File: src/rtl/matmul_pkg.sv
// Shared operand parameters for the matmul A/B buffers and their loaders.
package matmul_pkg;

  // Element widths and chunking shared by both operands
  localparam int WIDTH_A       = 16;
  localparam int WIDTH_B       = 16;
  localparam int CHUNK_SIZE_AB = 4;

  // Core counts: how many chunks each BRAM word carries
  localparam int NUM_CORES_A = 4;
  localparam int NUM_CORES_B = 1;

  // Operand shapes
  localparam int OUTER_DIM_A = 6;
  localparam int OUTER_DIM_B = 6;
  localparam int INNER_DIM   = 64;

  // Buffer geometry derived from the shapes above
  localparam int DEPTH_A      = INNER_DIM * OUTER_DIM_A / (CHUNK_SIZE_AB * NUM_CORES_A);
  localparam int DEPTH_B      = INNER_DIM * OUTER_DIM_B / (CHUNK_SIZE_AB * NUM_CORES_B);
  localparam int ADDR_WIDTH_A = $clog2(DEPTH_A);
  localparam int ADDR_WIDTH_B = $clog2(DEPTH_B);
  localparam int WORD_WIDTH_A = WIDTH_A * CHUNK_SIZE_AB * NUM_CORES_A;
  localparam int WORD_WIDTH_B = WIDTH_B * CHUNK_SIZE_AB * NUM_CORES_B;

  // Counter width that stays legal when only one beat makes a word
  function automatic int beat_cnt_width(input int n);
    return (n > 1) ? $clog2(n) : 1;
  endfunction

endpackage

File: src/rtl/matmul_bram_loader_chunk_packer.sv
// Collects NUM_CORES input chunks into one BRAM word. The word output is the
// pack register with the current beat already merged in, so the caller can
// register it on the same edge that accepts the last beat of the word.
module chunk_packer
  import matmul_pkg::*;
#(
  parameter int WIDTH      = WIDTH_A,
  parameter int CHUNK_SIZE = CHUNK_SIZE_AB,
  parameter int NUM_CORES  = NUM_CORES_A
) (
  input  logic                                  clk,
  input  logic                                  rst,
  input  logic                                  clear,
  input  logic                                  beat_valid,
  input  logic [WIDTH*CHUNK_SIZE-1:0]           beat_data,
  output logic [WIDTH*CHUNK_SIZE*NUM_CORES-1:0] word,
  output logic                                  word_valid
);

  localparam int CW = WIDTH * CHUNK_SIZE;
  localparam int WW = CW * NUM_CORES;
  localparam int BW = beat_cnt_width(NUM_CORES);
  localparam logic [BW-1:0] LAST_BEAT = BW'(NUM_CORES - 1);

  logic [BW-1:0] beat_cnt;
  logic [WW-1:0] pack_q;

  // Merge the incoming chunk into its slot so a completing beat yields the full word
  always_comb begin
    word                       = pack_q;
    word[beat_cnt*CW +: CW]    = beat_data;
    word_valid                 = beat_valid && (beat_cnt == LAST_BEAT);
  end

  // Beat position within the word and storage of the partial word
  always_ff @(posedge clk) begin
    if (rst) begin
      beat_cnt <= '0;
      pack_q   <= '0;
    end else if (clear) begin
      beat_cnt <= '0;
    end else if (beat_valid) begin
      pack_q[beat_cnt*CW +: CW] <= beat_data;
      beat_cnt                  <= word_valid ? '0 : beat_cnt + 1'b1;
    end
  end

endmodule

File: src/rtl/matmul_bram_loader.sv
// Stream-to-BRAM writer for one matmul operand buffer. Packs NUM_CORES chunks
// per word and writes words to sequential addresses from 0.
//
// Stream handshake: a beat transfers on a rising edge where s_valid and
// s_ready are both high; s_ready is high exactly while in LOAD, and the
// source may hold s_valid low for any number of cycles without loss.
module matmul_bram_loader
  import matmul_pkg::*;
#(
  parameter int WIDTH           = WIDTH_A,
  parameter int CHUNK_SIZE      = CHUNK_SIZE_AB,
  parameter int NUM_CORES       = NUM_CORES_A,
  parameter int OUTER_DIMENSION = OUTER_DIM_A,
  parameter int INNER_DIMENSION = INNER_DIM,
  parameter int DEPTH           = INNER_DIMENSION * OUTER_DIMENSION / (CHUNK_SIZE * NUM_CORES),
  parameter int ADDR_WIDTH      = $clog2(DEPTH)
) (
  input  logic                                  clk,
  input  logic                                  rst,
  input  logic                                  start,
  input  logic                                  s_valid,
  output logic                                  s_ready,
  input  logic [WIDTH*CHUNK_SIZE-1:0]           s_data,
  input  logic                                  s_last,
  output logic                                  bram_we,
  output logic [ADDR_WIDTH-1:0]                 bram_addr,
  output logic [WIDTH*CHUNK_SIZE*NUM_CORES-1:0] bram_wdata,
  output logic                                  busy,
  output logic                                  done,
  output logic                                  err_len
);

  localparam int WW = WIDTH * CHUNK_SIZE * NUM_CORES;
  localparam logic [ADDR_WIDTH-1:0] LAST_ADDR = ADDR_WIDTH'(DEPTH - 1);

  typedef enum logic {
    IDLE = 1'b0,
    LOAD = 1'b1
  } state_t;

  state_t                state;
  logic [ADDR_WIDTH-1:0] word_cnt;
  logic                  accept;
  logic                  word_valid;
  logic                  final_beat;
  logic [WW-1:0]         word;

  assign accept     = s_valid && s_ready;
  assign final_beat = word_valid && (word_cnt == LAST_ADDR);

  // Packer restarts whenever the loader is idle, which drops any partial word
  chunk_packer #(
    .WIDTH      (WIDTH),
    .CHUNK_SIZE (CHUNK_SIZE),
    .NUM_CORES  (NUM_CORES)
  ) u_packer (
    .clk        (clk),
    .rst        (rst),
    .clear      (state == IDLE),
    .beat_valid (accept),
    .beat_data  (s_data),
    .word       (word),
    .word_valid (word_valid)
  );

  // Load FSM with registered handshake, write port and status outputs
  always_ff @(posedge clk) begin
    if (rst) begin
      state      <= IDLE;
      word_cnt   <= '0;
      s_ready    <= 1'b0;
      bram_we    <= 1'b0;
      bram_addr  <= '0;
      bram_wdata <= '0;
      busy       <= 1'b0;
      done       <= 1'b0;
      err_len    <= 1'b0;
    end else begin
      bram_we <= 1'b0;
      done    <= 1'b0;
      case (state)
        IDLE: begin
          if (start) begin
            state    <= LOAD;
            word_cnt <= '0;
            err_len  <= 1'b0;
            s_ready  <= 1'b1;
            busy     <= 1'b1;
          end
        end
        LOAD: begin
          if (accept) begin
            if (word_valid) begin
              bram_we    <= 1'b1;
              bram_addr  <= word_cnt;
              bram_wdata <= word;
              word_cnt   <= word_cnt + 1'b1;
            end
            if (final_beat || s_last) begin
              // An s_last anywhere but the final beat, or a final beat
              // without s_last, is a length mismatch
              if (final_beat != s_last) err_len <= 1'b1;
              state   <= IDLE;
              s_ready <= 1'b0;
              busy    <= 1'b0;
              done    <= 1'b1;
            end
          end
        end
        default: state <= IDLE;
      endcase
    end
  end

endmodule

File: config.mk
export PLATFORM = asap7
export DESIGN_NAME = matmul_bram_loader
export DESIGN_NICKNAME = d
export VERILOG_FILES = /design/src/rtl/matmul_pkg.sv /design/src/rtl/matmul_bram_loader_chunk_packer.sv /design/src/rtl/matmul_bram_loader.sv
export SDC_FILE = /design/constraint.sdc
export NUM_CORES = 1
export LEC_CHECK = 0
export BUFFER_PORTS_ARGS = -buffer_cell BUFx2_ASAP7_75t_R
export CAP_MARGIN = 20
export CORE_MARGIN = 1.2
export CORE_UTILIZATION = 35
export CORNER = BC
export DETAILED_ROUTE_END_ITERATION = 12
export PLACE_DENSITY = 0.51
export SLEW_MARGIN = 20
export SYNTH_ARGS = -nofsm -noshare
export SYNTH_HDL_FRONTEND = slang
export SYNTH_HIERARCHICAL = 1
export SYNTH_MINIMUM_KEEP_SIZE = 0
export SYNTH_SLANG_ARGS = --single-unit
File: constraint.sdc
# times in ps, capacitances in fF
create_clock -name clk -period 320 [get_ports clk]
set_input_delay 80 -clock clk [delete_from_list [all_inputs] [get_ports clk]]
set_output_delay 80 -clock clk [all_outputs]
set_load 0.5 [all_outputs]
==> flow_summary.yaml, run 1 <==
logic_synthesis:
  netlist_area_um2: 350.9
  syn_nets: 2781
  yosysMostFrequentCell: "DFFHQNx1"
  synthCells: 2712
  synth.avg_cell_area_um2: 0.1294
  synth_top_area_share: 0.4396
  yosysTopAreaCell: "DFFHQNx1"
  ys_seq_elements: 529
  synth_warnings: 33
  async_flop_share: 0
  ys_seq_area_frac: 0.4396
  synthTopCellsByCount: "529 x DFFHQNx1, 276 x INVx1, 261 x OA211x2"
  ys_types: 32
  yosys-top-cells-area: "DFFHQNx1 44%, OA211x2 8.7%, OAI21x1 8.5%"
  synthFlopType: "DFFHQNx1"
grt:
  grt.overflow.total: 0
  grt_usage: 0.09072
  grt_pass1_vias: 22447
  grt_pass1_wl_mm: 13.42
  grt_max_degree: 130
pwr:
  power.leakage_nw: 274.7
  power.internal_w: 0.003700
  switching_share: 0.2305
  finalPower_w: 0.004808
  pwr-share-seq: 0.521
  power_density_nw_per_um2: 12430
  pwr-share-comb: 0.042
  netSwitchingPower_w: 0.001108
  pwr-share-clk: 0.437
  peakVddDrop_v: 0.007844
placed_design:
  place_ws_ps: 23.62
  io_buffers: 334
  place_congestion: 0.5440
  hpwl_mm: 6.288
  placedInstanceArea_um2: 372.5
cts:
  cts.clk_slew.worst_paths_ps: 15
  clockBufferDepth: 3
  cts_setup_buffers: 0
  cts_made_buffers: 30
  cts_htree_levels: 1
  cts_tree: "built"
  cts_hold_buf: 0
  cts_root_buf: "BUFx8"
  clkLatencyLatePin_ps: 84
  ctsResizeCount: 0
  cts.sinks: 529
hold_path:
  holdPathStages: 2
  holdCritStartpoint: "s_last"
  hold_path_class: "in2reg"
  holdPathEnd: "done$_SDFF_PP0_"
floorplanning:
  rows: 116
  ios: 335
  floorplan.die.height_um: 34.06
  die-area_um2: 1160
  core-area_um2: 989.4
  start_util: 0.3546
  die_w_um: 34.06
timing:
  worst_pin_slew_ps: 234.7
  finalHoldViolations: 0
  finalSetupTns_ps: 0
  rsz0062_at_grt: "no"
  setup_slack_ps: 49.97
  min_period_ps: 270.0
  period_share: 0.8439
  relSlewSlack: 0.2666
  clock.fmax_mhz: 3703
  fin_skew_ps: 12.41
  drv_slew: 0
  setup_viol_count_final: 0
cells_and_area:
  stdcell_area_um2: 386.7
  drive_gt1_frac: 0.3479
  area_delta_synth_final_pct: 10.22
  fillCellCount: 4808
  fin_util: 0.3909
  final_nets: 3000
  diodes: 0
setup_path:
  start_kind: "register"
  cpPeakStageDelay_ps: 64
  cp.arrival_ps: 342
  r2r_slack_ps: 50
  critPathRequiredTime_ps: 392
  worst_r2r_startpoint: "u_packer/beat_cnt[0]$_SDFFE_PP0P_"
  critical_path_class: "reg2reg"
  ff2ff_path_depth: 9
  crit_chain: "NOR2x2, NAND2x1, INVx1, INVx1, OR4x2, BUFx3, BUFx6f, OR2x2, OA211x2"
  rr_endpoint: "bram_wdata[61]$_SDFFE_PP0P_"
  crit_path_max_fanout: 32
  cp-end-kind: "register"
  worst_path_max_delay_cell: "DFFHQNx1"
  crit_top_cell: "INVx1"
routing:
  drt-total-wl_mm: 9.110
  wire_per_inst_um: 2.807
  drc_errors: 0
  drt_iter0_drc: 591
  firstDrtPassIters: 4
  vias: 24567
  viasPerCell: 7.568
  ant_nets: 0
run:
  cap_viol_max_count: 0
outcome:
  status: "complete, no violations"
==> how the worst max path moves through the flow <==
| stage | start | end | slack [ps] |
|---|---|---|---|
| after floorplan | s_valid | bram_wdata[100]$_SDFFE_PP0P_ | 55 |
| after global placement | s_valid | bram_wdata[122]$_SDFFE_PP0P_ | 23 |
| after detailed placement | s_valid | bram_wdata[187]$_SDFFE_PP0P_ | 24 |
| after CTS | u_packer/beat_cnt[0]$_SDFFE_PP0P_ | bram_wdata[124]$_SDFFE_PP0P_ | 62 |
| after global routing | u_packer/beat_cnt[0]$_SDFFE_PP0P_ | u_packer/pack_q[254]$_SDFFE_PP0P_ | 40 |
| final | u_packer/beat_cnt[0]$_SDFFE_PP0P_ | bram_wdata[61]$_SDFFE_PP0P_ | 50 |
==> cells by family after synthesis <==
logic type / synth area share
xor+xnor: 0.0009142
compound gates: 0.2418
simple gates: 0.2189
flops: 0.4396
buf+inv: 0.09882
==> final cells by class <==
| cell class | count | area [um^2] | share of cell area |
|---|---|---|---|
| clock inverters | 8 | 1.502 | 0.003883 |
| multi-input cells | 1663 | 162.2 | 0.4194 |
| repair buffers | 426 | 35.11 | 0.09078 |
| well taps | 291 | 8.486 | 0.02194 |
| inverters | 281 | 12.44 | 0.03216 |
| clock buffers | 48 | 12.74 | 0.03295 |
| flip-flops and latches | 529 | 154.3 | 0.3989 |
==> placed cells by master, fill, tap and decap left out, types with 2 or more instances in the layout <==
cell type	count
DFFHQNx1	529
BUFx2	337
INVx1	274
OA211x2	261
NOR2x1	260
AO21x1	259
OR3x1	258
OR2x2	256
OAI21x1	256
NAND2x1	71
BUFx3	51
BUFx6f	40
BUFx16f	28
AND3x1	6
BUFx4f	6
OR4x2	5
INVx3	5
INVx2	4
BUFx12	4
BUFx24	4
AND4x2	3
AND5x1	3
AOI211x1	3
BUFx8	3
INVx5	3
AND2x4	3
AND2x2	2
AOI21x1	2
AND4x1	2
OA31x2	2
OA21x2	2
XOR2x2	2
AND3x2	2
==> power groups by stage <==
stage | clock, W | combinational, W | sequential [W]
3_5_place_dp | 0 | 0.000201 | 0.00259
3_3_place_gp | 0 | 0.000201 | 0.00259
4_1_cts | 0.00213 | 0.000202 | 0.00251
2_1_floorplan | 0 | 0.000143 | 0.00259
5_1_grt | 0.00220 | 0.000210 | 0.00250
6_report | 0.00210 | 0.000200 | 0.00251
==> worst max-delay path, delay by kind of cell, from the launching register on <==
family | cells | cell delay (ps)
DFF | 1 | 64
buffers and inverters | 4 | 69
AOI/OAI and AO/OA | 1 | 25
and+or+nand+nor | 4 | 92
==> sequential cells by signal, summed over array words and instances, names as in the netlist <==
signal / count
bram_addr: 5
bram_wdata: 256
bram_we: 1
busy: 1
done: 1
err_len: 1
state: 1
u_packer/beat_cnt: 2
u_packer/pack_q: 256
word_cnt: 5
==> metal layers <==
metal / track usage / routed length [um] / vias up
M1: - / - / 9432
M5: 0.01826 / 311 / 2
M6: 0 / 0 / 0
M3: 0.1806 / 4256 / 1136
M7: 0 / 0 / -
M2: 0.2229 / 3936 / 13752
M4: 0.01971 / 605 / 245
==> per-stage QoR <==
stage | hold WS, ps | instances
after floorplan | 40.91 | 2712
after global placement | 44.24 | 3190
after detailed placement | 44.29 | 3190
after CTS | 20.07 | 3246
after global routing | 20.29 | 3246
final | 23.91 | 3246
(Power assumes the default switching activity.)
==> inputs of run 2 (changes only) <==
clock period = 260 ps   (was 320 ps; I/O delays follow)
==> run 2 against run 1 <==
Effect of this change:
- total power grew 21%
- setup slack worse by 43 ps
- sequential share of layout area shrank 0.14 points
- final area up 0.35%
- combinational power grew 28%
- largest cell class unchanged
- global-route usage rose by 0.15 points
- clock power rose by 17%
- routed wire length increased by 1.2%
- die area did not move
- clock skew is 3.8 ps lower
- non-clock buffer count grew 20
==> flow_summary.yaml, run 2 (synthesis gave the netlist of run 1 again) <==
pwr:
  power_density_nw_per_um2: 14940
  power.leakage_nw: 278.3
  finalPower_w: 0.005799
  peakVddDrop_v: 0.008113
setup_path:
  ff2ff_path_depth: 10
  start_kind: "register"
  crit_path_max_fanout: 52
  cp-end-kind: "register"
  cp.arrival_ps: 324
  critPathRequiredTime_ps: 331
  critical_path_class: "reg2reg"
timing:
  worst_pin_slew_ps: 141.3
  period_share: 0.9717
  finalSetupTns_ps: 0
  drv_slew: 0
  min_period_ps: 252.6
  setup_slack_ps: 7.363
  clock.fmax_mhz: 3958
  fin_skew_ps: 8.570
  rsz0062_at_grt: "no"
  setup_viol_count_final: 0
  relSlewSlack: 0.5583
  finalHoldViolations: 0
  fin_hold_ws_ps: 11.85
cts:
  cts.sinks: 529
  ctsResizeCount: 0
  cts.clk_slew.worst_paths_ps: 15
  cts_htree_levels: 1
  cts_hold_buf: 0
  clkLatencyLatePin_ps: 77
  cts_root_buf: "BUFx8"
  clockBufferDepth: 3
  cts_tree: "built"
  cts_setup_buffers: 0
  cts_made_buffers: 29
cells_and_area:
  diodes: 0
  final_nets: 3019
  multi_input_comb_area_um2: 162.2
  final_cell_mix: "529 x DFFHQNx1, 338 x BUFx2, 274 x INVx1"
  reg.largest.list: "bram_wdata: 256 flops, u_packer/pack_q: 256 flops"
  drive_gt1_frac: 0.3514
  seq_area_um2: 154.3
  final_common_cell: "DFFHQNx1"
  finalNonFillerCells: 3262
  fillCellCount: 4806
  area_delta_synth_final_pct: 10.61
floorplanning:
  die_w_um: 34.06
  floorplan.die.height_um: 34.06
  start_util: 0.3546
  core-area_um2: 989.4
  ios: 335
  die-area_um2: 1160
  rows: 116
hold_path:
  holdPathStages: 2
  hold_path_class: "in2reg"
grt:
  grt.overflow.total: 0
  grt_pass1_wl_mm: 13.61
  grt_usage: 0.09221
  grt_pass1_vias: 22593
  grt_max_degree: 70
routing:
  wire_per_inst_um: 2.826
  drt-total-wl_mm: 9.219
  vias: 24641
  firstDrtPassIters: 4
  viasPerCell: 7.554
  ant_nets: 0
  drc_errors: 0
  drt_iter0_drc: 564
placed_design:
  place_ws_ps: -14.78
  hpwl_mm: 6.447
  io_buffers: 334
  place_congestion: 0.5427
  dp.cells: 3209
outcome:
  status: "complete, no violations"
run:
  cap_viol_max_count: 0
run 2: area by class of cell:
type                       count  area share
clock buffer                  48     0.03167
clock inverter                 4    0.001014
inverter                     281     0.03205
multi-input combinational   1663      0.4179
sequential                   529      0.3975
tap                          291     0.02186
timing repair buffer         446     0.09798
run 2: worst max-delay path, stage by stage (launching register included):
cell,delay [ps]
DFFHQNx1,46
INVx2,9
AND2x2,16
NAND2x1,8
INVx1,15
INVx1,8
OR4x2,35
BUFx6f,16
BUFx24,21
OR2x2,27
OA211x2,25
run 2: path summary, 6_finish.rpt:
kind / from / end / slack [ps]
hold / removal: s_last / done$_SDFF_PP0_ / 12
hold reg to reg: word_cnt[1]$_SDFFE_PP0P_ / bram_addr[1]$_SDFFE_PP0P_ / 44
setup / recovery: busy$_SDFFE_PP0P_ / bram_wdata[236]$_SDFFE_PP0P_ / 7
setup reg to reg: busy$_SDFFE_PP0P_ / bram_wdata[236]$_SDFFE_PP0P_ / 7
run 2: routing by layer:
metal / share of wire / vias to the layer above / GRT usage / routed length (um)
M7: 0 / - / 0 / 0
M2: 0.43 / 13774 / 0.2316 / 3994
M4: 0.075 / 236 / 0.02060 / 690
M1: - / 9467 / - / -
M3: 0.46 / 1164 / 0.1807 / 4274
M5: 0.028 / 0 / 0.01617 / 259
M6: 0 / 0 / 0 / 0
run 2: metrics by stage:
| stage | util | instance area [um^2] |
|---|---|---|
| 4_1_cts | 0.3922 | 388.0 |
| 3_3_place_gp | 0.3793 | 375.3 |
| 3_5_place_dp | 0.3793 | 375.3 |
| 5_1_grt | 0.3922 | 388.1 |
| 2_1_floorplan | - | 350.9 |
| 6_report | 0.3922 | 388.1 |
run 2: where the power goes:
| group | internal, W | leakage, nW | switching (W) | total, W |
|---|---|---|---|---|
| logic | 0.0000726 | 179 | 0.000183 | 0.000255 |
| registers | 0.00308 | 87.3 | 0.00000791 | 0.00308 |
| clock network | 0.00133 | 12.4 | 0.00113 | 0.00246 |
==> inputs of run 3 (changes only) <==
HOLD_SLACK_MARGIN = 12.0   (was not set)
==> run 3 against run 2 <==
Effect of this change:
- final cell count grew 0.31%
- clock power is essentially flat
- critical path type unchanged
- die area unchanged
- utilization is 0.074 points higher
- routed wire length rose by 0.20%
- total power hardly changed
==> flow_summary.yaml, run 3 (synthesis gave the netlist of run 1 again) <==
outcome:
  status: "complete, no violations"
routing:
  drt_iter0_drc: 542
  m3WireLength_mm: 4.292
  vias: 24764
  dr_wl_m4_um: 664
  viasPerCell: 7.568
  drt-total-wl_mm: 9.237
  wl_m2_mm: 4.024
  ant_nets: 0
  wire_per_inst_um: 2.823
  drc_errors: 0
  firstDrtPassIters: 5
cts:
  cts_root_buf: "BUFx8"
  ctsResizeCount: 0
  cts_htree_levels: 1
  cts_made_buffers: 29
  clkLatencyLatePin_ps: 77
  cts.sinks: 529
  clockBufferDepth: 3
  cts.clk_slew.worst_paths_ps: 15
  cts_tree: "built"
timing:
  finalSetupTns_ps: 0
  min_period_ps: 252.9
  clock.fmax_mhz: 3954
  period_share: 0.9727
  rsz0062_at_grt: "no"
  setup_viol_count_final: 0
  fin_skew_ps: 8.737
  worst_pin_slew_ps: 149.2
  finalHoldViolations: 0
  relSlewSlack: 0.5338
  drv_slew: 0
grt:
  grt_max_degree: 70
  grt_pass1_vias: 22637
  grt_pass1_wl_mm: 13.62
  grt.overflow.total: 0
  grt_usage: 0.09225
cells_and_area:
  final_cell_mix: "529 x DFFHQNx1, 348 x BUFx2, 274 x INVx1"
  fillCellCount: 4814
  multi_input_comb_area_um2: 162.2
  final_common_cell: "DFFHQNx1"
  stdcell_area_um2: 388.8
  area_delta_synth_final_pct: 10.82
  seq_area_um2: 154.3
  diodes: 0
  final_nets: 3029
  reg.largest.list: "bram_wdata: 256 flops, u_packer/pack_q: 256 flops"
  fin_util: 0.3930
  drive_gt1_frac: 0.3536
  finalNonFillerCells: 3272
floorplanning:
  start_util: 0.3546
  die-area_um2: 1160
  rows: 116
  ios: 335
  core-area_um2: 989.4
  die_w_um: 34.06
  floorplan.die.height_um: 34.06
placed_design:
  io_buffers: 334
  hpwl_mm: 6.447
  place_congestion: 0.5427
  placedInstanceArea_um2: 375.3
  dp.cells: 3209
setup_path:
  worst_path_max_delay_cell: "DFFHQNx1"
  cp.arrival_ps: 323
  cpPeakStageDelay_ps: 46
  crit_chain: "INVx2, AND2x2, NAND2x1, INVx1, INVx1, OR4x2, BUFx6f, BUFx24, OR2x2, OA211x2"
  critical_path_class: "reg2reg"
  rr_endpoint: "bram_wdata[230]$_SDFFE_PP0P_"
  start_kind: "register"
  ff2ff_path_depth: 10
  crit_top_cell: "INVx1"
  cp-end-kind: "register"
  crit_path_max_fanout: 52
  r2r_slack_ps: 7
  worst_r2r_startpoint: "busy$_SDFFE_PP0P_"
  critPathRequiredTime_ps: 330
pwr:
  peakVddDrop_v: 0.008102
  finalPower_w: 0.005804
  power_density_nw_per_um2: 14930
  power.leakage_nw: 278.7
hold_path:
  holdPathStages: 3
  holdCritStartpoint: "s_data[60]"
  hold_path_class: "in2reg"
  holdPathEnd: "u_packer/pack_q[60]$_SDFFE_PP0P_"
run:
  cap_viol_max_count: 0
==> run 3: how the worst max path moves through the flow <==
stage	slack, ps	start	cells past startpoint	endpoint
2_1_floorplan	7	u_packer/beat_cnt[1]$_SDFFE_PP0P_	11	bram_wdata[100]$_SDFFE_PP0P_
3_3_place_gp	-17	s_valid	10	bram_wdata[15]$_SDFFE_PP0P_
3_5_place_dp	-15	s_valid	10	bram_wdata[15]$_SDFFE_PP0P_
4_1_cts	14	busy$_SDFFE_PP0P_	10	bram_wdata[78]$_SDFFE_PP0P_
5_1_grt	0.6	busy$_SDFFE_PP0P_	10	bram_wdata[172]$_SDFFE_PP0P_
6_report	7	busy$_SDFFE_PP0P_	10	bram_wdata[230]$_SDFFE_PP0P_
==> run 3: report_power, final <==
group | switching (W) | internal, W | leakage, nW
registers | 0.00000793 | 0.00308 | 87.3
logic | 0.000184 | 0.0000751 | 179
clock network | 0.00113 | 0.00133 | 12.4
total | 0.00132 | 0.00448 | 279
==> run 3: layer usage <==
layer,track usage,vias up,part of all wire
M7,0,-,0
M6,0,0,0
M5,0.01597,0,0.028
M4,0.02004,236,0.072
M3,0.1810,1181,0.46
M2,0.2322,13860,0.44
M1,-,9487,-
==> run 3: critical path: cells and delay by family, from the launching register on <==
family | cells | cell delay [ps]
simple gates | 4 | 86
compound gates | 1 | 25
buf+inv | 5 | 70
flops | 1 | 46
==> run 3: repair_timing <==
item,CTS,global route
setup endpoints to repair,0,2
hold buffers,10,0
setup buffers,0,1
hold endpoints to repair,18,0
==> run 3: final cells by class <==
class,count,area share
timing repair buffer,456,0.09967
multi-input combinational,1663,0.4172
tap,291,0.02182
inverter,281,0.03199
clock inverter,4,0.001012
sequential,529,0.3967
clock buffer,48,0.03161
==> run 3: per-stage QoR <==
step,hold WS [ps],worst slack (ps)
after floorplan,40.91,7.027
after global placement,42.83,-16.76
after detailed placement,42.94,-14.78
after CTS,12.08,13.85
after global routing,13.57,0.5923
final,17.73,7.097
